File: src/rtl/uart_top_pkg.sv
// uart_top_pkg: framing constants, status codes and parser state encoding shared by the UART bridge
package uart_top_pkg;
  localparam logic [7:0] START_BYTE = 8'h5A;
  localparam logic [7:0] PT_APP = 8'h01;
  localparam logic [7:0] PT_ETH = 8'h10;
  localparam logic [7:0] PT_RESP = 8'h80;
  localparam logic [15:0] CMD_CONNECT = 16'h0001;
  localparam logic [15:0] CMD_CLOSE = 16'h0002;
  localparam logic [7:0] ST_OK = 8'h00;
  localparam logic [7:0] ST_NOT_CONN = 8'h01;
  localparam logic [7:0] ST_MALFORMED = 8'h02;
  localparam logic [7:0] ST_UNSUPPORTED = 8'h03;
  typedef enum logic [2:0] {
    IDLE = 3'd0, TYPE = 3'd1, LEN_HI = 3'd2, LEN_LO = 3'd3,
    PAYLOAD = 3'd4, CRC_HI = 3'd5, CRC_LO = 3'd6
  } parser_state_e;
endpackage

File: src/rtl/uart_core.sv
// uart_core: 8N1 receiver with 2-flop sync and mid-bit sampling, plus 8N1 transmitter
module uart_core #(
  parameter int BAUD_DIV = 434
) (
  input  logic       clk,
  input  logic       rst_n,
  input  logic       rx,
  output logic       tx,
  output logic [7:0] rx_data,
  output logic       rx_valid,
  input  logic [7:0] tx_data,
  input  logic       tx_start,
  output logic       tx_busy
);
  localparam int CW = $clog2(BAUD_DIV + 1);
  logic [1:0] sync;
  logic rx_prev, rx_busy;
  logic [CW-1:0] rx_cnt, tx_cnt;
  logic [3:0] rx_idx, tx_idx;
  logic [7:0] rx_sh;
  logic [8:0] tx_sh;
  always_ff @(posedge clk or negedge rst_n)
    if (!rst_n) begin
      sync <= 2'b11;
      rx_prev <= 1'b1;
      rx_busy <= 1'b0;
      rx_cnt <= '0;
      rx_idx <= '0;
      rx_sh <= '0;
      rx_data <= '0;
      rx_valid <= 1'b0;
    end else begin
      sync <= {sync[0], rx};
      rx_prev <= sync[1];
      rx_valid <= 1'b0;
      if (!rx_busy) begin
        if (rx_prev && !sync[1]) begin
          rx_busy <= 1'b1;
          rx_cnt <= CW'(BAUD_DIV / 2 - 1);
          rx_idx <= '0;
        end
      end else if (rx_cnt != '0) rx_cnt <= rx_cnt - 1'b1;
      else begin
        rx_cnt <= CW'(BAUD_DIV - 1);
        rx_idx <= rx_idx + 1'b1;
        // idx 0 re-checks the start bit, 9 is the stop bit
        if (rx_idx == 4'd0) rx_busy <= !sync[1];
        else if (rx_idx == 4'd9) begin
          rx_busy <= 1'b0;
          rx_data <= rx_sh;
          rx_valid <= sync[1];
        end else rx_sh <= {sync[1], rx_sh[7:1]};
      end
    end
  always_ff @(posedge clk or negedge rst_n)
    if (!rst_n) begin
      tx <= 1'b1;
      tx_busy <= 1'b0;
      tx_cnt <= '0;
      tx_idx <= '0;
      tx_sh <= '1;
    end else if (!tx_busy) begin
      if (tx_start) begin
        tx_busy <= 1'b1;
        tx <= 1'b0;
        tx_sh <= {1'b1, tx_data};
        tx_cnt <= CW'(BAUD_DIV - 1);
        tx_idx <= '0;
      end
    end else if (tx_cnt != '0) tx_cnt <= tx_cnt - 1'b1;
    else if (tx_idx == 4'd9) tx_busy <= 1'b0;
    else begin
      tx <= tx_sh[0];
      tx_sh <= {1'b1, tx_sh[8:1]};
      tx_idx <= tx_idx + 1'b1;
      tx_cnt <= CW'(BAUD_DIV - 1);
    end
endmodule

File: src/rtl/uart_top.sv
// uart_top: packet parser, connection/ETH filtering and 8-byte status responses over a UART
module uart_top
  import uart_top_pkg::*;
#(
  parameter int DATA_WIDTH = 64,
  parameter int BAUD_RATE = 115200,
  parameter int CLK_FREQ = 50000000
) (
  input  logic       clk,
  input  logic       rst_n,
  input  logic       uart_rx,
  output logic       uart_tx,
  output logic [7:0] debug_status,
  output logic       connection_active
);
  localparam int BAUD_DIV = CLK_FREQ / BAUD_RATE;
  localparam int GAP_MAX = 16 * BAUD_DIV * 10;
  localparam int GW = $clog2(GAP_MAX + 1);
  if (DATA_WIDTH < 8 || DATA_WIDTH > 64 || DATA_WIDTH % 8 != 0) begin : g_bad_width
    $error("uart_top: DATA_WIDTH must be 8..64 in steps of 8");
  end
  logic [7:0] rx_data, tx_data, ptype, status, cur_type, cur_status, pend_type, pend_status;
  logic rx_valid, tx_busy, tx_start, timeout, done, app_ok, eth_good, eth_ok;
  logic sending, pend_valid;
  logic [2:0] byte_idx;
  logic [15:0] len, idx, cmd;
  logic [GW-1:0] gap;
  logic [3:0] count;
  parser_state_e state, nxt;
  uart_core #(.BAUD_DIV(BAUD_DIV)) u_core (
    .clk(clk), .rst_n(rst_n), .rx(uart_rx), .tx(uart_tx),
    .rx_data(rx_data), .rx_valid(rx_valid),
    .tx_data(tx_data), .tx_start(tx_start), .tx_busy(tx_busy)
  );
  assign timeout = state != IDLE && gap == GW'(GAP_MAX);
  assign done = rx_valid && !timeout && state == CRC_LO;
  assign app_ok = len >= 16'd2 && (cmd == CMD_CONNECT || cmd == CMD_CLOSE);
  assign eth_good = eth_ok && len >= 16'd54;
  assign status = ptype == PT_APP ? (app_ok ? ST_OK : ST_UNSUPPORTED) :
                  ptype == PT_ETH ? (!eth_good ? ST_MALFORMED : !connection_active ? ST_NOT_CONN : ST_OK) :
                  ST_UNSUPPORTED;
  assign debug_status = {connection_active, state, count};
  always_comb begin
    nxt = state;
    if (timeout) nxt = IDLE;
    else if (rx_valid)
      case (state)
        IDLE:    nxt = rx_data == START_BYTE ? TYPE : IDLE;
        TYPE:    nxt = LEN_HI;
        LEN_HI:  nxt = LEN_LO;
        LEN_LO:  nxt = {len[15:8], rx_data} == 16'd0 ? CRC_HI : PAYLOAD;
        PAYLOAD: nxt = idx == len - 1'b1 ? CRC_HI : PAYLOAD;
        CRC_HI:  nxt = CRC_LO;
        default: nxt = IDLE;
      endcase
  end
  always_ff @(posedge clk or negedge rst_n)
    if (!rst_n) begin
      state <= IDLE;
      gap <= '0;
      ptype <= '0;
      len <= '0;
      idx <= '0;
      cmd <= '0;
      eth_ok <= 1'b0;
      connection_active <= 1'b0;
      count <= '0;
    end else begin
      state <= nxt;
      gap <= (state == IDLE || rx_valid) ? '0 : gap + 1'b1;
      if (rx_valid && !timeout) begin
        if (state == TYPE) ptype <= rx_data;
        if (state == LEN_HI) len[15:8] <= rx_data;
        if (state == LEN_LO) begin
          len[7:0] <= rx_data;
          idx <= '0;
          cmd <= '0;
          eth_ok <= 1'b1;
        end
        // ethertype and IP protocol are checked as the bytes stream past
        if (state == PAYLOAD) begin
          idx <= idx + 1'b1;
          if (idx == 16'd0) cmd[15:8] <= rx_data;
          if (idx == 16'd1) cmd[7:0] <= rx_data;
          if ((idx == 16'd12 && rx_data != 8'h08) || (idx == 16'd13 && rx_data != 8'h00) ||
              (idx == 16'd23 && rx_data != 8'h06)) eth_ok <= 1'b0;
        end
      end
      if (done && ptype == PT_APP && app_ok) connection_active <= cmd == CMD_CONNECT;
      if (done && ptype == PT_ETH && eth_good && connection_active) count <= count + 1'b1;
    end
  assign tx_start = sending && !tx_busy;
  assign tx_data = byte_idx == 3'd0 ? START_BYTE : byte_idx == 3'd1 ? PT_RESP :
                   byte_idx == 3'd3 ? 8'h02 : byte_idx == 3'd4 ? cur_type :
                   byte_idx == 3'd5 ? cur_status : 8'h00;
  // one response in flight plus one pending slot; a third concurrent response is dropped
  always_ff @(posedge clk or negedge rst_n)
    if (!rst_n) begin
      sending <= 1'b0;
      byte_idx <= '0;
      cur_type <= '0;
      cur_status <= '0;
      pend_valid <= 1'b0;
      pend_type <= '0;
      pend_status <= '0;
    end else begin
      if (tx_start) byte_idx <= byte_idx + 1'b1;
      if (tx_start && byte_idx == 3'd7) sending <= 1'b0;
      if (!sending && pend_valid) begin
        sending <= 1'b1;
        cur_type <= pend_type;
        cur_status <= pend_status;
        pend_valid <= 1'b0;
      end
      if (done) begin
        if (!sending && !pend_valid) begin
          sending <= 1'b1;
          cur_type <= ptype;
          cur_status <= status;
        end else if (!pend_valid || !sending) begin
          pend_valid <= 1'b1;
          pend_type <= ptype;
          pend_status <= status;
        end
      end
    end
endmodule

File: config.mk
export PLATFORM = asap7
export DESIGN_NAME = uart_top
export DESIGN_NICKNAME = d
export VERILOG_FILES = /design/src/rtl/uart_top_pkg.sv /design/src/rtl/uart_core.sv /design/src/rtl/uart_top.sv
export SDC_FILE = /design/constraint.sdc
export NUM_CORES = 1
export LEC_CHECK = 0
export BUFFER_PORTS_ARGS = -buffer_cell BUFx2_ASAP7_75t_R
export CORE_MARGIN = 1
export CORE_UTILIZATION = 40
export CORNER = WC
export DETAILED_ROUTE_END_ITERATION = 6
export PLACE_DENSITY = 0.62
export SKIP_LAST_GASP = 1
export SLEW_MARGIN = 5
export SYNTH_ARGS = -nofsm -noshare
export SYNTH_HDL_FRONTEND = slang
export SYNTH_SLANG_ARGS = --single-unit
File: constraint.sdc
# times in ps, capacitances in fF
create_clock -name clk -period 520 [get_ports clk]
set_input_delay 130 -clock clk [delete_from_list [all_inputs] [get_ports clk]]
set_output_delay 130 -clock clk [all_outputs]
set_load 1 [all_outputs]
==> impl_metrics.ini, run 1 <==
[run_status]
status = finished, final reports clean

[routing]
final_antenna_net_count = 0
drt_iter0_markers = 211
wire_per_inst_um = 1.98
drc = 0
routed-via-count = 8785
drt_wl_total_um = 2500
dr.pass1.iters = 4
via_per_inst = 6.98

[worst_setup_path]
path_max_fanout = 14
cp_cell_sequence = BUFx2 > AND3x1 > OR4x1 > OA31x2 > BUFx6f > AND4x1 > NAND2x1 > OAI22x1
slowest_delay_ps = 94
worstSetupPathType = flip-flop to flip-flop
critPathArrivalTime_ps = 598
slowest_stage = DFFASRHQNx1
crit_required_ps = 608
end_kind = flip-flop
start_kind = flip-flop
rrSetupSlack_ps = 9

[yosys]
postSynthCellCount = 884
synth_xor_area_share_pct = 5.30
netlist_area_sq_um = 134
yosys.area_share.simple_pct = 23.1
synthArstFlopShare_pct = 100
synth_compound_area_share_pct = 17.7
synth-seq-cells = 170
synth_fa_ha_area_share_pct = 0.0981
synth_cell_type_count = 39
seq_area_frac_synth_pct = 48.2
synth_comb_area_leader = simple AND/OR/NAND/NOR gates
ys.flop_type = DFFASRHQNx1
yosys_warnings = 1
avgSynthCellArea_sq_um = 0.151

[floorplan]
die_y_um = 20.3
ioPinCount = 13
dieArea_sq_um = 411
die_w_um = 20.3
fp-row-count = 67
core_area_sq_um = 330
start_util_pct = 40.5

[grt]
grt_pass1_vias = 7984
grt_max_degree = 61
grt_overflow_total = 0
grt_pass1_wl_um = 4050
gr-usage-all-layers_pct = 7.65

[power_and_ir_drop]
leakage_nw = 1820
power_frac_seq_pct = 39.9
comb_power_share_pct = 12.3
intPower_mw = 0.351
vdd_ir_drop_max_uv = 1730
p_per_area_mw_per_mm2 = 3450
pwr-share-clk_pct = 47.8
p_switching_mw = 0.178
swShare_pct = 33.5

[finish]
layout.nets = 1115
fillerInstances = 1619
final_cell_mix = DFFASRHQNx1 (170), TIEHIx1 (170), INVx1 (83), BUFx2 (77), NAND2x1 (71)
antennaDiodeCount = 0
drive_gt1_share_pct = 26.9
syn2layout_area_growth_pct = 15.0
finalCoreUtilization_pct = 46.6

[timing]
fin_worst_skew_ps = 9.50
grt_setup_unrepaired = yes
worst_pin_slew_ps = 184
fin_crit_sh_pct = 98.2
setup_ws_ps = 9.50
hold_viol = 0
period_minus_slack_ps = 511
fmax_mhz = 1960
maxSlewHeadroom_pct = 42.5
finalSetupTns_ps = 0
hold_slack_ps = 26.1
setup_viol = 0
report.final.slew_viol_count = 0

[clock_network]
cts_tree = done
clk_path_buf_depth = 2
ctsRootBufferMaster = BUFx4
cts_made_buffers = 17
cts_sinks = 170
clkTransAtPathRegs_ps = 26
htree_levels = 4
clock_latency_ps = 131

[place]
gp_congestion = 0.556
pre_cts_ws_ps = 28.0
io_buffers = 12
dpl.hpwl_um = 1850

[worst_hold_path]
hp-class = primary input to flip-flop

[job]
maxCapViolations = 0
cell usage after synthesis (3+ instances only):
master         n  share of area, %
OR4x1         16               1.2
AND3x1        55               3.6
OR3x1         32               2.1
OAI21x1       13               1.1
OA21x2        54               4.1
NOR2x1        41               2.7
OA211x2       15               1.3
OAI22x1       20               2.2
AND2x2        50               3.3
INVx1         83               2.7
OR2x2         10              0.65
AOI21x1       42               3.7
OR5x1         10              0.87
NOR3x1         3              0.36
AO221x1       13               1.4
DFFASRHQNx1  170                48
XNOR2x2       20               2.4
BUFx2         46               2.5
AND4x1        25               1.9
NAND2x1       71               4.6
XOR2x2        22               2.6
AND5x1        17               1.5
AO21x1        32               2.1
power groups by stage:
| stage | Combinational (mW) | Clock (mW) | Sequential, mW |
|---|---|---|---|
| floorplan | 0.0520 | 0 | 0.214 |
| global placement | 0.0645 | 0 | 0.216 |
| detailed placement | 0.0651 | 0 | 0.216 |
| CTS | 0.0654 | 0.257 | 0.212 |
| global route | 0.0696 | 0.267 | 0.213 |
| finish | 0.0654 | 0.254 | 0.211 |
cells by family after synthesis:
logic type	count (synthesis)
AOI/OAI and AO/OA	203
and+or+nand+nor	333
DFF	170
xor gates and xnor gates	44
adders and majority gates	1
other	1
buffers and inverters	132
final timing paths:
kind	cells after the start	start	to
max	8	state[1]	cmd[2]
min	2	uart_rx	u_core.sync[0]
max reg2reg	8	state[1]	cmd[2]
min reg2reg	1	u_core.sync[0]	u_core.sync[1]
max in group asynchronous	3	rst_n	gap[6]
min in group asynchronous	2	rst_n	u_core.tx_cnt[4]
metal layers:
layer	wire, um	up-vias	GRT usage, %
M7	0	-	0
M6	0	0	0
M5	30	0	1.52
M4	130	30	1.86
M3	1360	315	16.6
M2	976	5087	17.1
M1	-	3353	-
metrics by stage:
| step | cells | power (mW) | instance area [sq um] |
|---|---|---|---|
| after global routing | 1259 | 0.549 | 154 |
| final | 1259 | 0.531 | 154 |
| after CTS | 1257 | 0.534 | 154 |
| after global placement | 1224 | 0.280 | 148 |
| after detailed placement | 1224 | 0.281 | 148 |
| after floorplan | 1053 | 0.266 | 141 |
repair_timing:
action | CTS | global route
hold buffers | 1 | 1
setup buffers | 0 | 1
endpoints found under the setup margin | 1 | 2
endpoints found under the hold margin | 1 | 9
resized for setup | 1 | 2
state kept, by name (all words and copies together) (netlist names), 9 cells and up:
name,cells
u_core.rx_cnt,9
len,16
gap,17
cmd,16
idx,16
u_core.tx_cnt,9
worst max-delay path, delay by kind of cell (launching register included):
| family | cells | cell delay, ps |
|---|---|---|
| AND/OR/NAND/NOR | 4 | 198 |
| AO/OA/AOI/OAI | 2 | 93 |
| flip-flops | 1 | 94 |
| buffers and inverters | 2 | 78 |
layout make-up:
| class | instances | area, sq um | area share, % |
|---|---|---|---|
| tie | 170 | 7.44 | 4.83 |
| multi-input combinational | 581 | 61.8 | 40.2 |
| inverter | 83 | 3.63 | 2.36 |
| sequential | 170 | 64.4 | 41.9 |
| tap | 134 | 3.91 | 2.54 |
| timing repair buffer | 89 | 7.03 | 4.57 |
| clock buffer | 19 | 3.65 | 2.37 |
| clock inverter | 13 | 1.91 | 1.24 |
No activity file was read; power rests on OpenSTA's default activity.
==> run 2, diff against run 1 <==
--- a/config.mk
+++ b/config.mk
@@ -5,6 +5,7 @@
 export SDC_FILE = /design/constraint.sdc
 export NUM_CORES = 1
 export LEC_CHECK = 0
+export ABC_AREA = 1
 export BUFFER_PORTS_ARGS = -buffer_cell BUFx2_ASAP7_75t_R
 export CORE_MARGIN = 1
 export CORE_UTILIZATION = 40
==> impl_metrics.ini, run 2 <==
[worst_setup_path]
critPathArrivalTime_ps = 620
start_kind = flip-flop
end_kind = flip-flop
worstSetupPathType = flip-flop to flip-flop
r2r.worst_path.cells = 12
path_max_fanout = 5
crit_required_ps = 639

[yosys]
yosysMostFrequentCell = DFFASRHQNx1
synth_top_cell_by_area = DFFASRHQNx1
synth_top_cell_area_share_pct = 43.3
synth_common_cells = DFFASRHQNx1 (170), INVx1 (150), NAND2x1 (130)
synthArstFlopShare_pct = 100
seq_area_frac_synth_pct = 43.3
avgSynthCellArea_sq_um = 0.139
yosys_warnings = 1
ys.flop_type = DFFASRHQNx1
synth_cell_type_count = 42
synth.area.top_cells = DFFASRHQNx1 (43%), OAI21x1 (8.6%), NAND2x1 (7.6%)
netlist_area_sq_um = 149
synth-seq-cells = 170
postSynthCellCount = 1074

[floorplan]
die_w_um = 21.3
fp-row-count = 71
ioPinCount = 13
dieArea_sq_um = 453
core_area_sq_um = 369
start_util_pct = 40.4
die_y_um = 21.3

[finish]
antennaDiodeCount = 0
largest_register_ff_count = 17
drive_gt1_share_pct = 18.5
fillerInstances = 1895
top_register = gap
final_cell_mix = DFFASRHQNx1 (170), TIEHIx1 (170), INVx1 (149), NAND2x1 (129)
finalCoreUtilization_pct = 46.3
layout.nets = 1321
syn2layout_area_growth_pct = 14.8

[place]
gp_congestion = 0.576
dpl.hpwl_um = 1990
pre_cts_ws_ps = 9.99
io_buffers = 12

[routing]
wl_m4_um = 134
wire_per_inst_um = 1.78
m3_length_um = 1340
dr.pass1.iters = 4
drc = 0
routed-via-count = 9699
final_antenna_net_count = 0
wl_m2_um = 1110
via_per_inst = 6.58
drt_iter0_markers = 230
drt_wl_total_um = 2630

[timing]
hold_viol = 0
period_minus_slack_ps = 501
setup_viol = 0
report.final.slew_viol_count = 0
fin_crit_sh_pct = 96.4
worst_pin_slew_ps = 234
maxSlewHeadroom_pct = 26.7
fin_worst_skew_ps = 9.44
fmax_mhz = 2000
setup_ws_ps = 18.8

[power_and_ir_drop]
leakage_nw = 1980
p_total_mw = 0.518
vdd_ir_drop_max_uv = 2020
p_per_area_mw_per_mm2 = 3030

[clock_network]
cts_tree = done
clkTransAtPathRegs_ps = 26
clk_path_buf_depth = 2
cts_made_buffers = 17
htree_levels = 4
cts_sinks = 170
ctsRootBufferMaster = BUFx4
clock_latency_ps = 132

[worst_hold_path]
hp-class = primary input to asynchronous set/reset pin

[grt]
grt_max_degree = 73
grt_overflow_total = 0
gr-usage-all-layers_pct = 7.33
grt_pass1_wl_um = 4360
grt_pass1_vias = 8884

[job]
maxCapViolations = 0

[run_status]
status = finished, final reports clean
==> run 2: worst paths after layout <==
path / startpoint / end / slack (ps)
min in group clk: uart_rx / u_core.sync[0] / 24
min: rst_n / gap[14] / 16
min reg2reg: u_core.sync[0] / u_core.sync[1] / 67
max in group asynchronous: rst_n / pend_type[1] / 330
max: u_core.rx_cnt[1] / u_core.rx_idx[3] / 19
max reg2reg: u_core.rx_cnt[1] / u_core.rx_idx[3] / 19
==> run 2: kinds of logic after synthesis <==
kind of cell | share of synthesized area (%)
xor+xnor | 4.31
simple gates | 25.4
buf+inv | 6.72
flops | 43.3
other cells | 0.0294
compound gates | 20.3
==> run 2: final cells by class <==
type | instances | area [sq um] | area share [%]
inverter | 159 | 7.13 | 4.17
multi-input combinational | 714 | 74.4 | 43.6
sequential | 170 | 64.4 | 37.7
tap | 142 | 4.14 | 2.42
timing repair buffer | 86 | 6.69 | 3.92
tie | 170 | 7.44 | 4.35
clock inverter | 14 | 3.13 | 1.84
clock buffer | 18 | 3.44 | 2.01
==> run 2: repair_timing <==
action,4_1_cts,5_1_grt
endpoints found under the hold margin,1,0
hold buffers,1,0
setup endpoints to repair,0,27
resized for setup,0,2
setup buffers,0,12
==> run 2: report_power, final <==
part | switching (mW) | internal [mW]
clock network | 0.137 | 0.125
registers | 0.00848 | 0.187
logic | 0.0347 | 0.0237
==> run 2: layer usage <==
metal	vias to the layer above	share of wire [%]	track usage (%)
M1	3791	-	-
M7	-	0	0
M3	311	51	14.9
M5	0	1.4	1.61
M2	5570	42	17.8
M6	0	0	0
M4	27	5.1	1.55
==> run 2: per-stage QoR <==
| stage | TNS [ps] | instances | hold WS (ps) | instance area [sq um] |
|---|---|---|---|---|
| floorplan | 0 | 1243 | 67.2 | 156 |
| global placement | 0 | 1428 | 68.6 | 163 |
| detailed placement | 0 | 1428 | 68.4 | 163 |
| CTS | 0 | 1461 | 17.9 | 170 |
| global route | -1.00 | 1473 | 11.9 | 171 |
| finish | 0 | 1473 | 16.1 | 171 |
==> run 2: critical path, stage by stage (launching register included) <==
cell,delay (ps)
DFFASRHQNx1,99
NAND2x1,38
NOR2x1,28
NAND2x1,32
NOR2x1,39
NAND2x2,30
NOR2x1,31
NAND2x1,31
NOR2x1,34
NAND2x2,39
BUFx3,39
AO21x1,32
OAI21x1,18
==> run 3, diff against run 2 <==
--- a/config.mk
+++ b/config.mk
@@ -5,13 +5,13 @@
 export SDC_FILE = /design/constraint.sdc
 export NUM_CORES = 1
 export LEC_CHECK = 0
-export ABC_AREA = 1
 export BUFFER_PORTS_ARGS = -buffer_cell BUFx2_ASAP7_75t_R
 export CORE_MARGIN = 1
 export CORE_UTILIZATION = 40
 export CORNER = WC
 export DETAILED_ROUTE_END_ITERATION = 6
 export PLACE_DENSITY = 0.62
+export SETUP_SLACK_MARGIN = 40.0
 export SKIP_LAST_GASP = 1
 export SLEW_MARGIN = 5
 export SYNTH_ARGS = -nofsm -noshare
==> impl_metrics.ini, run 3 (synthesized netlist as in run 1, its figures left out) <==
[run_status]
status = finished, final reports clean

[timing]
setup_viol = 0
period_minus_slack_ps = 485
grt_setup_unrepaired = yes
report.final.slew_viol_count = 0
worst_pin_slew_ps = 184
fin_crit_sh_pct = 93.3
finalSetupTns_ps = 0
maxSlewHeadroom_pct = 42.6
fin_worst_skew_ps = 9.36
fmax_mhz = 2060
hold_viol = 0

[place]
gp_congestion = 0.567
io_buffers = 12
dpl.hpwl_um = 1870

[clock_network]
ctsRootBufferMaster = BUFx4
htree_levels = 4
cts_made_buffers = 17
clock_latency_ps = 130
cts_tree = done
cts_sinks = 170
clk_path_buf_depth = 2
clkTransAtPathRegs_ps = 27

[floorplan]
die_w_um = 20.3
dieArea_sq_um = 411
die_y_um = 20.3
fp-row-count = 67
core_area_sq_um = 330
ioPinCount = 13
start_util_pct = 40.5

[worst_setup_path]
worstSetupPathType = flip-flop to flip-flop
crit_required_ps = 615
path_max_fanout = 4
r2r_end = gap[14]
rrSetupSlack_ps = 35
critPathArrivalTime_ps = 580
cp-endpoint = gap[14]
end_kind = flip-flop
crit_path_start = gap[1]
r2r.worst_path.cells = 7
reg2reg_from = gap[1]
start_kind = flip-flop

[routing]
via_per_inst = 7.03
topRoutingLayerUsed = M5
drt_wl_total_um = 2590
drt_iter0_markers = 205
wire_per_inst_um = 2.01
final_antenna_net_count = 0
m3_length_um = 1330
wl_m4_um = 170
drc = 0
wl_m2_um = 1060
routed-via-count = 9074
dr.pass1.iters = 4

[finish]
largest_register_ff_count = 17
antennaDiodeCount = 0
top_register = gap
final_cell_mix = DFFASRHQNx1 (170), TIEHIx1 (170), BUFx2 (92), INVx1 (81), NAND2x1 (67)
fillerInstances = 1632
multi_input_area_sq_um = 62.5
layout.nets = 1146
drive_gt1_share_pct = 30.4
seq_area_sq_um = 64.4
syn2layout_area_growth_pct = 18.2

[power_and_ir_drop]
swShare_pct = 33.9
vdd_ir_drop_max_uv = 1490
intPower_mw = 0.350
pwr-share-clk_pct = 48.5
leakage_nw = 1930
p_switching_mw = 0.181
p_per_area_mw_per_mm2 = 3370
p_total_mw = 0.533
comb_power_share_pct = 11.6
power_frac_seq_pct = 39.9

[grt]
grt_overflow_total = 0
grt_max_degree = 63
grt_pass1_vias = 8123
gr-usage-all-layers_pct = 7.70
grt_pass1_wl_um = 4090

[job]
maxCapViolations = 0

[worst_hold_path]
hp-class = primary input to asynchronous set/reset pin
## run 3: cell count changes in the layout (fill, tap and decap cells not counted), sizes merged, moves of 15 or more
cell	change
OAI21	-97
NOR2	-75
INV	-74
NAND2	-66
AO21	-48
OA21	+35
BUF	+34
OR3	+22
AND2	+18
AND5	+16
XNOR2	+15
## run 3: cell type report
cell class	instances	share of cell area, %
Clock buffer	18	2.26
Clock inverter	14	1.64
Inverter	83	2.32
Multi-Input combinational cell	581	39.6
Sequential cell	170	40.8
Tap cell	134	2.47
Tie cell	170	4.70
Timing Repair Buffer	120	6.27
## run 3: per-layer routing
layer	up-vias	track usage, %
M7	-	0
M6	0	0
M5	0	1.70
M4	27	1.55
M3	357	15.8
M2	5275	18.6
M1	3415	-
## run 3: metrics by stage
step	cell area (sq um)	setup WS [ps]	hold WS, ps	cells	util (%)
floorplan	142	12.1	67.2	1053	-
global placement	148	32.6	68.0	1228	44.9
detailed placement	148	27.7	68.7	1228	44.9
CTS	156	32.3	12.8	1275	47.2
global route	158	23.8	6.71	1290	47.9
finish	158	34.6	13.6	1290	47.9
## run 3: timing repair
| action | in CTS | in global routing |
|---|---|---|
| hold endpoints to repair | 1 | 0 |
| pin swaps | 3 | 13 |
| endpoints found under the setup margin | 61 | 70 |
| resized for setup | 12 | 28 |
| hold buffers | 1 | 0 |
| gates cloned | 0 | 2 |
| setup buffers | 14 | 13 |
## run 3: critical path, stage by stage (launching register included)
cell and delay (ps):
DFFASRHQNx1 113, OR5x1 81, OR4x1 69, BUFx3 36, OR3x1 53, OR2x2 44
NAND2x1 16, AND3x1 38
## run 3: worst min path at each step
stage | cells past startpoint | end
floorplan | 1 | u_core.sync[1]
global placement | 1 | u_core.sync[1]
detailed placement | 1 | u_core.sync[1]
CTS | 1 | u_core.tx_idx[2]
global route | 1 | u_core.tx_idx[2]
finish | 1 | u_core.tx_idx[2]
## run 3: power groups by stage
stage	Clock, mW	Sequential (mW)	Combinational [mW]
detailed placement	0	0.217	0.0612
global placement	0	0.217	0.0605
finish	0.259	0.213	0.0620
CTS	0.263	0.213	0.0614
floorplan	0	0.214	0.0520
global route	0.272	0.214	0.0660
